===== config.mk =====
export PLATFORM = ihp-sg13g2
export DESIGN_NAME = ospi_ram_arbiter
export DESIGN_NICKNAME = d
export VERILOG_FILES = /design/src/rtl/ospi_pkg.sv /design/src/rtl/ram_burst_addr_gen.sv /design/src/rtl/ospi_ram_arbiter.sv
export SDC_FILE = /design/constraint.sdc
export NUM_CORES = 1
export LEC_CHECK = 0
export BUFFER_PORTS_ARGS = -buffer_cell sg13g2_buf_2
export CORE_MARGIN = 24
export CORE_UTILIZATION = 27
export DETAILED_ROUTE_END_ITERATION = 10
export GPL_TIMING_DRIVEN = 1
export SETUP_SLACK_MARGIN = 0.1
export SYNTH_ARGS = -nofsm -noshare
export SYNTH_HDL_FRONTEND = slang
export SYNTH_SLANG_ARGS = --single-unit
export TNS_END_PERCENT = 5

===== constraint.sdc =====
create_clock -name clk -period 2.1 [get_ports clk]
set_input_delay 0.105 -clock clk [delete_from_list [all_inputs] [get_ports clk]]
set_output_delay 0.105 -clock clk [all_outputs]
set_load 0.1 [all_outputs]

===== src/rtl/ospi_pkg.sv =====
`default_nettype none
// ospi_pkg: shared OSPI opcodes, frame-RAM width defaults and arbiter state type.
// Revision 1.0
package ospi_pkg;

  localparam int ADDR_W_DEFAULT = 18;
  localparam int DATA_W_DEFAULT = 8;
  localparam int LEN_W          = 8;

  localparam logic [7:0] CMD_WRITE = 8'hA0;
  localparam logic [7:0] CMD_READ  = 8'h20;

  typedef enum logic [1:0] {
    IDLE = 2'd0,
    L_WR = 2'd1,
    L_RD = 2'd2
  } arb_state_t;

endpackage
`default_nettype wire


===== src/rtl/ram_burst_addr_gen.sv =====
`default_nettype none
// ram_burst_addr_gen: burst start/length capture, per-beat address advance and last-beat flag.
// Revision 1.0
module ram_burst_addr_gen
  import ospi_pkg::*;
#(
  parameter int ADDR_W = ADDR_W_DEFAULT
) (
  input  logic              clk,
  input  logic              reset_n,
  input  logic              load,
  input  logic [ADDR_W-1:0] start_addr,
  input  logic [LEN_W-1:0]  len,
  input  logic              advance,
  output logic [ADDR_W-1:0] addr,
  output logic              last
);

  logic [LEN_W-1:0] len_q;
  logic [LEN_W-1:0] count;

  // Address increments at full ADDR_W width, so it wraps to zero past the top of RAM.
  always_ff @(posedge clk) begin
    if (!reset_n) begin
      addr  <= '0;
      len_q <= '0;
      count <= '0;
    end else if (load) begin
      addr  <= start_addr;
      len_q <= len;
      count <= '0;
    end else if (advance) begin
      addr  <= addr + ADDR_W'(1);
      count <= count + LEN_W'(1);
    end
  end

  assign last = (count == len_q);

endmodule
`default_nettype wire


===== src/rtl/ospi_ram_arbiter.sv =====
`default_nettype none
// ospi_ram_arbiter: frame-RAM sharing between the OSPI slave port (absolute priority)
// and the local burst engine. Revision 1.0
module ospi_ram_arbiter
  import ospi_pkg::*;
#(
  parameter int ADDR_W       = ADDR_W_DEFAULT,
  parameter int DATA_W       = DATA_W_DEFAULT,
  parameter int STARVE_LIMIT = 64
) (
  input  logic              clk,
  input  logic              reset_n,
  input  logic              a_en,
  input  logic              a_we,
  input  logic [ADDR_W-1:0] a_addr,
  input  logic [DATA_W-1:0] a_wdata,
  output logic [DATA_W-1:0] a_rdata,
  input  logic              l_cmd_valid,
  output logic              l_cmd_ready,
  input  logic              l_cmd_we,
  input  logic [ADDR_W-1:0] l_cmd_addr,
  input  logic [LEN_W-1:0]  l_cmd_len,
  input  logic              l_wdata_valid,
  output logic              l_wdata_ready,
  input  logic [DATA_W-1:0] l_wdata,
  output logic              l_rdata_valid,
  output logic [DATA_W-1:0] l_rdata,
  output logic              l_busy,
  output logic              l_starve,
  output logic              ram_en,
  output logic              ram_we,
  output logic [ADDR_W-1:0] ram_addr,
  output logic [DATA_W-1:0] ram_wdata,
  input  logic [DATA_W-1:0] ram_rdata
);

  localparam int STARVE_W = $clog2(STARVE_LIMIT + 1);
  localparam logic [STARVE_W-1:0] STARVE_MAX  = STARVE_W'(STARVE_LIMIT);
  localparam logic [STARVE_W-1:0] STARVE_TRIP = STARVE_W'(STARVE_LIMIT - 1);

  arb_state_t          state;
  logic [STARVE_W-1:0] starve_cnt;
  logic [ADDR_W-1:0]   beat_addr;
  logic                beat_last;
  logic                wr_issue;
  logic                rd_issue;
  logic                l_issue;
  logic                cmd_accept;
  logic                beat_lost;

  // L only gets the RAM on cycles A leaves idle; gating with reset_n keeps the RAM
  // quiet during the reset cycle itself.
  assign wr_issue   = reset_n && (state == L_WR) && !a_en && l_wdata_valid;
  assign rd_issue   = reset_n && (state == L_RD) && !a_en;
  assign l_issue    = wr_issue || rd_issue;
  assign cmd_accept = reset_n && (state == IDLE) && l_cmd_valid;
  // A write beat that is not yet offered has not lost anything.
  assign beat_lost  = a_en && ((state == L_RD) || ((state == L_WR) && l_wdata_valid));

  assign l_wdata_ready = wr_issue;
  assign ram_en        = a_en || l_issue;
  assign ram_we        = a_en ? a_we    : wr_issue;
  assign ram_addr      = a_en ? a_addr  : beat_addr;
  assign ram_wdata     = a_en ? a_wdata : l_wdata;
  assign a_rdata       = ram_rdata;
  assign l_rdata       = ram_rdata;

  ram_burst_addr_gen #(
    .ADDR_W(ADDR_W)
  ) u_addr_gen (
    .clk       (clk),
    .reset_n   (reset_n),
    .load      (cmd_accept),
    .start_addr(l_cmd_addr),
    .len       (l_cmd_len),
    .advance   (l_issue),
    .addr      (beat_addr),
    .last      (beat_last)
  );

  always_ff @(posedge clk) begin
    if (!reset_n) begin
      state         <= IDLE;
      l_cmd_ready   <= 1'b1;
      l_rdata_valid <= 1'b0;
      l_busy        <= 1'b0;
      l_starve      <= 1'b0;
      starve_cnt    <= '0;
    end else begin
      // Only L read beats raise the response flag, so A read data never reaches L.
      l_rdata_valid <= rd_issue;
      case (state)
        IDLE: begin
          starve_cnt <= '0;
          l_starve   <= 1'b0;
          if (l_cmd_valid) begin
            state       <= l_cmd_we ? L_WR : L_RD;
            l_cmd_ready <= 1'b0;
            l_busy      <= 1'b1;
          end else begin
            l_busy <= 1'b0;
          end
        end
        L_WR, L_RD: begin
          if (l_issue) begin
            starve_cnt <= '0;
            if (beat_last) begin
              state       <= IDLE;
              l_cmd_ready <= 1'b1;
              l_busy      <= rd_issue;
              l_starve    <= 1'b0;
            end
          end else if (beat_lost) begin
            if (starve_cnt != STARVE_MAX) begin
              starve_cnt <= starve_cnt + STARVE_W'(1);
            end
            if (starve_cnt >= STARVE_TRIP) begin
              l_starve <= 1'b1;
            end
          end
        end
        default: begin
          state       <= IDLE;
          l_cmd_ready <= 1'b1;
          l_busy      <= 1'b0;
        end
      endcase
    end
  end

endmodule
`default_nettype wire


==> flow_summary_export.csv, run 1 <==
group,metric,value,unit
run_status,run_status,"finished clean",
clock_network,clock_sinks,47,
synth,ys_seq_elements,47,
clock_network,postCtsSetupBuffers,0,
power,power_density,347,nW/um^2
synth,synth.largest_area_cell,"dfrbpq_1",
worst_setup_path,rr_endpoint,"u_addr_gen.addr[17]$_SDFFE_PN0P_",
route,dr.pass1.iters,4,
sta,rsz0062_at_grt,"false",
worst_setup_path,r2r_cells,6,
sta,finalHoldViolCount,0,
synth,synth-warning-count,1,
power,irDropWorstVdd,0.00742,V
die,num_tap_cells,0,
power,power_leakage,807,nW
route,final_antenna_net_count,0,
clock_network,cts_made_buffers,9,
synth,synth-seq-area-share,42.5,%
hold_path,worstHoldStart,"l_cmd_len[0]",
sta,layout_worst_path_cycle_share,66.0,%
placed_design,hpwl,10500,microns
grt,antenna_violations_before_repair,0,
layout,most-common-layout-cells,"buf_2 (99), dfrbpq_1 (47), tiehi (47)",
worst_setup_path,critical_path.startpoint_type,"register",
grt,globalRouteTotalUtil,4.73,%
clock_network,clockRootBuffer,"buf_8",
clock_network,clkSlewWorstSetupHoldPaths,0.03,ns
layout,multi_input_area,2760,sq um
power,clock_power_share,23.5,%
route,remaining_drc_errors,0,
sta,setup_violations,0,
layout,area_growth_syn_to_layout,24.1,%
hold_path,worst_hold_class,"in2reg",
clock_network,ctsHoldBuffers,0,
flow_run,timing.max_cap.violations,0,
power,power.share.switching,25.5,%
sta,tightestPinTransition,0.338,ns
power,combinationalPowerShare,20.0,%
clock_network,cts.path.max_buffers,2,
synth,yosysUniqueCellTypes,31,
route,detailroute.via_count,2668,
hold_path,timing.hold.worst_path_depth,3,
die,dieArea,36000,sq um
synth,ys_dominant_reg_cell,"dfrbpq_1",
sta,final_max_slew_viol_count,0,
clock_network,cts_tree,"done",
synth,yosysTopAreaCellShare,42.5,%
die,initial_cell_density_of_the_core,28.1,%
die,fp.dieH,190,microns
power,internal-power,1.74,mW
synth,ys_top_cells_by_area,"dfrbpq_1 (42%), mux2_1 (8.7%), o21ai_1 (6.0%)",
worst_setup_path,critical_path_class,"reg2reg",
worst_setup_path,rrSetupSlack,0.71,ns
worst_setup_path,cp_data_arrival_time,1.44,ns
layout,final-seq-area,2300,sq um
power,p_switching,0.596,mW
route,routed_via_density,5.56,
clock_network,h_tree_levels,3,
sta,fmaxAchievable,721,MHz
route,drt_iter0_markers,108,
sta,fin_worst_skew,0.00152,ns
synth,synth_cells,340,
sta,setup_total_negative_slack,0,ns
die,site_rows,36,
synth,syn-cell-area,5420,sq um
worst_setup_path,worst_setup_path_end_kind,"register",
layout,antennaDiodeCount,0,
layout,final_layout_size_suffix_gt1_share,24.2,%
sta,fanout_violations,0,
placed_design,io_buffers,99,
die,ioPinCount,124,
sta,max-slew-margin-rel,86.5,%
placed_design,gp_routability_congestion,0.541,
route,routed_wl,12600,microns
hold_path,min_delay_worst_endpoint,"u_addr_gen.len_q[0]$_SDFFE_PN0P_",
die,die-width,190,microns
grt,grt_first_pass_wirelength,18800,microns
layout,final_common_cell,"buf_2",
clock_network,post_cts_resize_count,0,
power,pwr-share-seq,56.5,%
layout,final_util,34.9,%
grt,first_global_vias,2723,
grt,pin_count_of_the_biggest_net_entering_global_routing,9,
sta,fin_crit,1.39,ns
die,core,19300,sq um
worst_setup_path,critPathRequiredTime,2.15,ns
synth,syn-mean-instance-area,15.9,sq um
layout,finalNetCount,556,
layout,final.fill_count,1282,
clock_network,clock_latency,0.18,ns
worst_setup_path,reg2reg_from,"state[1]$_SDFFE_PN0P_",
grt,globalRoute.totalOverflow,0,
power,totalPowerFinal,2.34,mW
worst_setup_path,critical_path.max_fanout,8,
route,drt-wirelength-per-cell,26.3,microns
## final cells by class
class | instances | area share (%)
clock buffers | 9 | 3.16
clock inverters | 1 | 0.0809
inverters | 9 | 0.729
multi-input cells | 246 | 41.0
flip-flops and latches | 47 | 34.2
tie cells | 47 | 5.07
repair buffers | 121 | 15.7
## worst max-delay path: stages, from the launching register on
cell	delay, ns
dfrbpq_1	0.23
nand3b_1	0.20
a21o_1	0.23
buf_1	0.18
nor4_1	0.21
xnor2_1	0.13
a21oi_1	0.08
## layer usage
metal   part of all wire (%)  wire length, microns  global-route usage, %
Metal4                   1.4                   171                      0
Metal3                    41                  5180                   6.87
Metal5                     0                     0                      0
Metal2                    58                  7290                   12.7
## registers in the layout (all words and copies together) (netlist names)
name              flops
u_addr_gen.addr      18
u_addr_gen.count      8
u_addr_gen.len_q      8
starve_cnt            7
state                 2
l_busy                1
l_cmd_ready           1
l_rdata_valid         1
l_starve              1
## power groups by stage
stage	combinational, mW	clock [mW]	sequential (mW)
after floorplan	0.392	0	1.33
after global placement	0.460	0	1.33
after detailed placement	0.466	0	1.33
after CTS	0.468	0.567	1.32
after global routing	0.499	0.609	1.32
final	0.467	0.550	1.32
## worst max path at each step
stage                          start                                to  cells past startpoint
6_report       state[1]$_SDFFE_PN0P_  u_addr_gen.addr[17]$_SDFFE_PN0P_                      6
5_1_grt        state[0]$_SDFFE_PN0P_  u_addr_gen.addr[17]$_SDFFE_PN0P_                      6
3_5_place_dp   state[1]$_SDFFE_PN0P_  u_addr_gen.addr[17]$_SDFFE_PN0P_                      6
2_1_floorplan  state[1]$_SDFFE_PN0P_                            ram_we                      3
3_3_place_gp                    a_en        starve_cnt[3]$_SDFFE_PN0P_                      8
4_1_cts        state[1]$_SDFFE_PN0P_  u_addr_gen.addr[17]$_SDFFE_PN0P_                      6
## stage by stage
stage          hold slack, ns  instance area [sq um]  std cells  setup slack (ns)
6_report                0.101                   6720        480             0.713
5_1_grt                0.0727                   6720        480             0.631
4_1_cts                0.0834                   6720        480             0.726
3_5_place_dp            0.211                   6510        470             0.742
3_3_place_gp            0.211                   6510        470             0.794
2_1_floorplan           0.208                   5750        386             0.465
## synthesized netlist by cell type, types with 3 or more instances
cell type / instances
xnor2_1: 22
nand2b_1: 4
nor4_2: 6
buf_1: 32
o21ai_1: 36
nand4_1: 9
nand3_1: 15
xor2_1: 8
inv_1: 9
nand2_1: 26
nor3_1: 3
and3_1: 5
a21oi_1: 32
a21o_1: 4
a22oi_1: 4
mux2_1: 26
nand3b_1: 5
and2_1: 8
nor2_1: 19
dfrbpq_1: 47
or4_1: 5
## cells by family (layout without fill, tap and decap cells)
group	count (synthesis)	after routing	share of synthesized area (%)
DFF	47	47	42.5
buffers and inverters	46	140	6.50
AOI/OAI and AO/OA	77	77	13.4
xor gates and xnor gates	30	30	8.04
and+or+nand+nor	113	113	20.7
other	1	47	0.134
muxes	26	26	8.71
Note: power is estimated with default switching activity, not from simulation.
==> inputs of run 2 (changes only) <==
Clock period 2.1 ns to 1.3 ns, I/O delays scaled along.
==> run 2 against run 1 <==
  * Power up 63%
  * Sequential cell count unchanged
  * Clock power up 60%
  * Maximum frequency up 18%
  * Global-route usage about the same
  * Critical path depth up 1
  * Combinational power up 73%
  * First-iteration DRC count down 13%
==> flow_summary_export.csv, run 2 (synthesis results as in run 1) <==
group,metric,value,unit
hold_path,worstHoldStart,"l_cmd_len[2]",
route,remaining_drc_errors,0,
worst_setup_path,critical_path.max_fanout,7,
die,initial_cell_density_of_the_core,28.1,%
layout,finalNetCount,576,
die,core,19300,sq um
run_status,run_status,"finished clean",
grt,use_metal2,12.9,%
worst_setup_path,critical_path.startpoint_type,"register",
grt,antenna_violations_before_repair,0,
flow_run,timing.max_cap.violations,0,
grt,grtUsagemetal4,0,%
power,power_density,540,nW/um^2
layout,final_layout_size_suffix_gt1_share,26.6,%
layout,final.fill_count,1281,
sta,max-slew-margin-rel,90.0,%
worst_setup_path,worst_setup_path_end_kind,"register",
placed_design,io_buffers,99,
placed_design,gp_routability_congestion,0.543,
sta,tightestPinTransition,0.251,ns
placed_design,hpwl,10600,microns
grt,pin_count_of_the_biggest_net_entering_global_routing,9,
route,dr.pass1.iters,4,
layout,most-common-layout-cells,"buf_2 (99), tiehi (47), dfrbpq_1 (44)",
worst_setup_path,rr_endpoint,"u_addr_gen.addr[10]$_SDFFE_PN0P_",
route,drt-wirelength-per-cell,25.6,microns
clock_network,cts_made_buffers,9,
sta,fin_crit,1.18,ns
route,route.metal4.wl,135,microns
layout,area_growth_syn_to_layout,30.3,%
sta,setup_violations,0,
route,detailroute.via_count,2692,
route,drt_iter0_markers,94,
worst_setup_path,cp_data_arrival_time,1.23,ns
die,ioPinCount,124,
clock_network,clock_sinks,47,
worst_setup_path,r2r_cells,7,
power,irDropWorstVdd,0.00671,V
grt,groute.layer.metal3.usage,6.84,%
clock_network,cts_tree,"done",
layout,number_of_flip_flops_under_the_largest_register_name,18,
sta,finalHoldViolCount,0,
sta,rsz0062_at_grt,"true",
hold_path,worst_hold_class,"in2reg",
grt,grt_first_pass_wirelength,19200,microns
layout,final_util,36.6,%
power,power_leakage,792,nW
die,site_rows,36,
die,die-width,190,microns
sta,fanout_violations,0,
die,fp.dieH,190,microns
die,dieArea,36000,sq um
die,num_tap_cells,0,
route,final_antenna_net_count,0,
layout,final-seq-area,2310,sq um
layout,multi_input_area,2780,sq um
hold_path,timing.hold.worst_path_depth,3,
route,routed_via_density,5.38,
route,route.metal3.wl,5160,microns
sta,fmaxAchievable,848,MHz
layout,largest_register,"u_addr_gen.addr",
route,drt-metal2-wl,7500,microns
layout,final_common_cell,"buf_2",
grt,globalRouteTotalUtil,4.76,%
route,routed_wl,12800,microns
clock_network,clockRootBuffer,"buf_8",
clock_network,clock_latency,0.17,ns
worst_setup_path,critical_path_class,"reg2reg",
worst_setup_path,critPathRequiredTime,1.35,ns
clock_network,clkSlewWorstSetupHoldPaths,0.03,ns
sta,fin_worst_skew,0.00265,ns
clock_network,h_tree_levels,3,
sta,final_max_slew_viol_count,0,
grt,globalRoute.busiestLayer,"Metal2",
worst_setup_path,rrSetupSlack,0.12,ns
hold_path,min_delay_worst_endpoint,"u_addr_gen.len_q[2]$_SDFFE_PN0P_",
layout,antennaDiodeCount,0,
clock_network,cts.path.max_buffers,2,
layout,largest_regs,"u_addr_gen.addr x18, u_addr_gen.count x8, u_addr_gen.len_q x8",
sta,layout_worst_path_cycle_share,90.7,%
worst_setup_path,reg2reg_from,"u_addr_gen.addr[1]$_SDFFE_PN0P_",
grt,globalRoute.totalOverflow,0,
clock_network,ctsHoldBuffers,0,
grt,first_global_vias,2807,
sta,setup_total_negative_slack,0,ns
run 2: worst max-delay path by stage:
| stage | from | end | slack [ns] | cells after the start |
|---|---|---|---|---|
| after detailed placement | state[1]$_SDFFE_PN0P_ | u_addr_gen.addr[4]$_SDFFE_PN0P_ | 0.05 | 7 |
| after CTS | state[1]$_SDFFE_PN0P_ | u_addr_gen.count[1]$_SDFFE_PP0P_ | 0.06 | 8 |
| after global placement | state[1]$_SDFFE_PN0P_ | u_addr_gen.addr[4]$_SDFFE_PN0P_ | 0.13 | 7 |
| after floorplan | state[1]$_SDFFE_PN0P_ | ram_we | 0.15 | 3 |
| after global routing | state[1]$_SDFFE_PN0P_ | u_addr_gen.count[1]$_SDFFE_PP0P_ | 0.04 | 8 |
| final | u_addr_gen.addr[1]$_SDFFE_PN0P_ | u_addr_gen.addr[10]$_SDFFE_PN0P_ | 0.12 | 7 |
run 2: power by group:
part	switching [mW]	internal (mW)
sequential	0.0529	2.07
clock	0.368	0.511
combinational	0.546	0.265
run 2: what timing repair did:
| item | 4_1_cts | 5_1_grt |
|---|---|---|
| pin swaps | 0 | 8 |
| endpoints found under the setup margin | 11 | 27 |
| gates resized for setup | 2 | 11 |
| setup buffers | 0 | 7 |
run 2: worst max-delay path, cell delays in order, from the launching register on:
cell      delay (ns)
dfrbpq_1        0.20
and3_1          0.17
nand3_1         0.12
buf_8           0.12
buf_1           0.10
nor3_1          0.15
xnor2_1         0.12
a21oi_1         0.07
run 2: routing by layer:
layer,up-vias,share of wire (%)
Metal5,-,0
Metal4,0,1.1
Metal3,34,40
Metal2,1174,59
Metal1,1484,-
run 2: cell type report:
| cell class | count | area share (%) |
|---|---|---|
| Multi-Input combinational cell | 246 | 39.4 |
| Sequential cell | 47 | 32.7 |
| Timing Repair Buffer | 141 | 19.3 |
| Tie cell | 47 | 4.83 |
| Clock buffer | 9 | 3.01 |
| Inverter | 9 | 0.694 |
| Clock inverter | 1 | 0.0771 |
run 2: metrics by stage:
step                      hold slack [ns]  power [mW]  cells  cell area [sq um]  setup slack [ns]
final                              0.0630        3.81    500               7060             0.121
after floorplan                     0.168        2.79    386               5760             0.147
after global routing               0.0496        3.96    500               7060            0.0419
after detailed placement            0.131        2.94    483               6740            0.0525
after CTS                          0.0482        3.83    493               6960            0.0558
after global placement              0.131        2.93    483               6740             0.131
==> inputs of run 3 (changes only) <==
Settings changed: BUFFER_PORTS_ARGS -buffer_cell sg13g2_buf_2 to -buffer_cell sg13g2_buf_1.
==> run 3 against run 2 <==
  * Power fell by 0.18%
  * Wire length fell by 0.70%
  * Via count rose by 0.45%
  * First-iteration DRC count rose by 32%
  * Critical endpoint is now u_addr_gen.addr[9]$_SDFFE_PN0P_
  * Maximum frequency rose by 1.1%
  * Combinational power barely moved
  * Core utilization fell by 0.49 points
  * Final area fell by 1.3%
  * Clock skew barely moved
==> flow_summary_export.csv, run 3 (synthesis results as in run 1) <==
group,metric,value,unit
run_status,run_status,"finished clean",
layout,largest_regs,"u_addr_gen.addr x18, u_addr_gen.count x8, u_addr_gen.len_q x8",
route,detailroute.via_count,2704,
sta,rsz0062_at_grt,"true",
sta,fmaxAchievable,857,MHz
hold_path,worst_hold_class,"in2reg",
layout,antennaDiodeCount,0,
worst_setup_path,critPathSlowestCell,"dfrbpq_1",
route,drt-wirelength-per-cell,25.6,microns
sta,tightestPinTransition,0.448,ns
clock_network,clkSlewWorstSetupHoldPaths,0.03,ns
worst_setup_path,timing.critical_path.buf_inv,2,
layout,largest_register,"u_addr_gen.addr",
die,initial_cell_density_of_the_core,28.1,%
grt,globalRoute.totalOverflow,0,
grt,grt_first_pass_wirelength,19100,microns
clock_network,clock_latency,0.17,ns
placed_design,hpwl,10600,microns
sta,layout_worst_path_cycle_share,89.8,%
route,final_antenna_net_count,0,
grt,pin_count_of_the_biggest_net_entering_global_routing,9,
clock_network,cts_made_buffers,9,
clock_network,h_tree_levels,3,
worst_setup_path,critical_path_class,"reg2reg",
power,power_density,547,nW/um^2
die,die-width,190,microns
route,route.metal4.wl,103,microns
clock_network,cts_tree,"done",
sta,setup_violations,0,
placed_design,io_buffers,99,
route,dr.pass1.iters,4,
die,fp.dieH,190,microns
hold_path,timing.hold.worst_path_depth,3,
grt,antenna_violations_before_repair,0,
route,route.metal3.wl,5290,microns
sta,holdWs,0.0574,ns
worst_setup_path,cp_data_arrival_time,1.22,ns
layout,final_layout_size_suffix_gt1_share,12.3,%
power,power_leakage,798,nW
sta,final_max_slew_viol_count,0,
sta,fin_worst_skew,0.00239,ns
sta,fanout_violations,0,
power,irDropWorstVdd,0.00454,V
route,drt-metal2-wl,7320,microns
worst_setup_path,critPathRequiredTime,1.35,ns
die,ioPinCount,124,
clock_network,cts.path.max_buffers,2,
route,remaining_drc_errors,0,
placed_design,gp_routability_congestion,0.544,
sta,max-slew-margin-rel,82.1,%
die,num_tap_cells,0,
worst_setup_path,r2r_cells,7,
worst_setup_path,critical_path.cell_chain,"and3_2 > nand3_1 > buf_4 > buf_1 > nor4_2 > xnor2_1 > a21oi_1",
layout,finalNetCount,573,
sta,setup_total_negative_slack,0,ns
worst_setup_path,cp_num_cells,7,
clock_network,clock_sinks,47,
worst_setup_path,worst_setup_path_end_kind,"register",
worst_setup_path,critPathMaxStageDelay,0.21,ns
die,dieArea,36000,sq um
flow_run,timing.max_cap.violations,0,
grt,first_global_vias,2861,
worst_setup_path,critical_path.max_fanout,8,
die,core,19300,sq um
route,routed_via_density,5.44,
grt,globalRouteTotalUtil,4.75,%
sta,fin_crit,1.17,ns
die,site_rows,36,
worst_setup_path,crit_family,"simple AND/OR/NAND/NOR gates",
route,routed_wl,12700,microns
layout,number_of_flip_flops_under_the_largest_register_name,18,
worst_setup_path,critical_path.startpoint_type,"register",
layout,final_common_cell,"buf_1",
layout,most-common-layout-cells,"buf_1 (102), tiehi (47), dfrbpq_1 (44)",
clock_network,clockRootBuffer,"buf_8",
route,drt_iter0_markers,124,
layout,area_growth_syn_to_layout,28.5,%
sta,finalHoldViolCount,0,
-- run 3: path summary, 6_finish.rpt --
kind                                 endpoint                            start  slack [ns]
min reg2reg             l_starve$_SDFFE_PN0P_            l_starve$_SDFFE_PN0P_        0.30
max           u_addr_gen.addr[9]$_SDFFE_PN0P_  u_addr_gen.addr[1]$_SDFFE_PN0P_        0.13
min          u_addr_gen.len_q[5]$_SDFFE_PN0P_                     l_cmd_len[5]        0.06
max reg2reg   u_addr_gen.addr[9]$_SDFFE_PN0P_  u_addr_gen.addr[1]$_SDFFE_PN0P_        0.13
-- run 3: timing repair --
action	in CTS	in global routing
pin swaps	1	1
setup buffers	4	0
hold buffers	0	0
gates resized for setup	1	8
endpoints found under the setup margin	11	31
gates cloned	0	0
-- run 3: worst min-delay path: cells and delay by family --
family | cells | cell delay, ns
AOI/OAI and AO/OA | 1 | 0.05
and+or+nand+nor | 1 | 0.03
buffers and inverters | 1 | 0.05
-- run 3: power by group --
group / switching (mW) / internal, mW
clock network: 0.358 / 0.511
registers: 0.0560 / 2.07
logic: 0.540 / 0.270
total: 0.954 / 2.85
-- run 3: per-stage QoR --
| step | cells | power, mW | util [%] | setup WS (ns) | instance area [sq um] |
|---|---|---|---|---|---|
| after global placement | 483 | 2.94 | 34.7 | 0.127 | 6700 |
| after global routing | 497 | 3.96 | 36.1 | 0.0297 | 6960 |
| after detailed placement | 483 | 2.95 | 34.7 | 0.0575 | 6700 |
| after floorplan | 386 | 2.79 | - | 0.147 | 5760 |
| final | 497 | 3.81 | 36.1 | 0.133 | 6960 |
| after CTS | 497 | 3.84 | 36.0 | 0.0869 | 6950 |
-- run 3: layer usage --
layer	part of all wire, %	GRT usage, %	up-vias
Metal4	0.81	0	0
Metal2	58	12.6	1197
Metal1	-	-	1480
Metal5	0	0	-
Metal3	42	7.01	27
-- run 3: layout make-up --
| cell class | instances | area [sq um] |
|---|---|---|
| Fill cell | 1265 | 12300 |
| Multi-Input combinational cell | 246 | 2770 |
| Sequential cell | 47 | 2310 |
| Timing Repair Buffer | 138 | 1280 |
| Tie cell | 47 | 341 |
| Clock buffer | 9 | 212 |
| Inverter | 9 | 49.0 |
| Clock inverter | 1 | 5.44 |
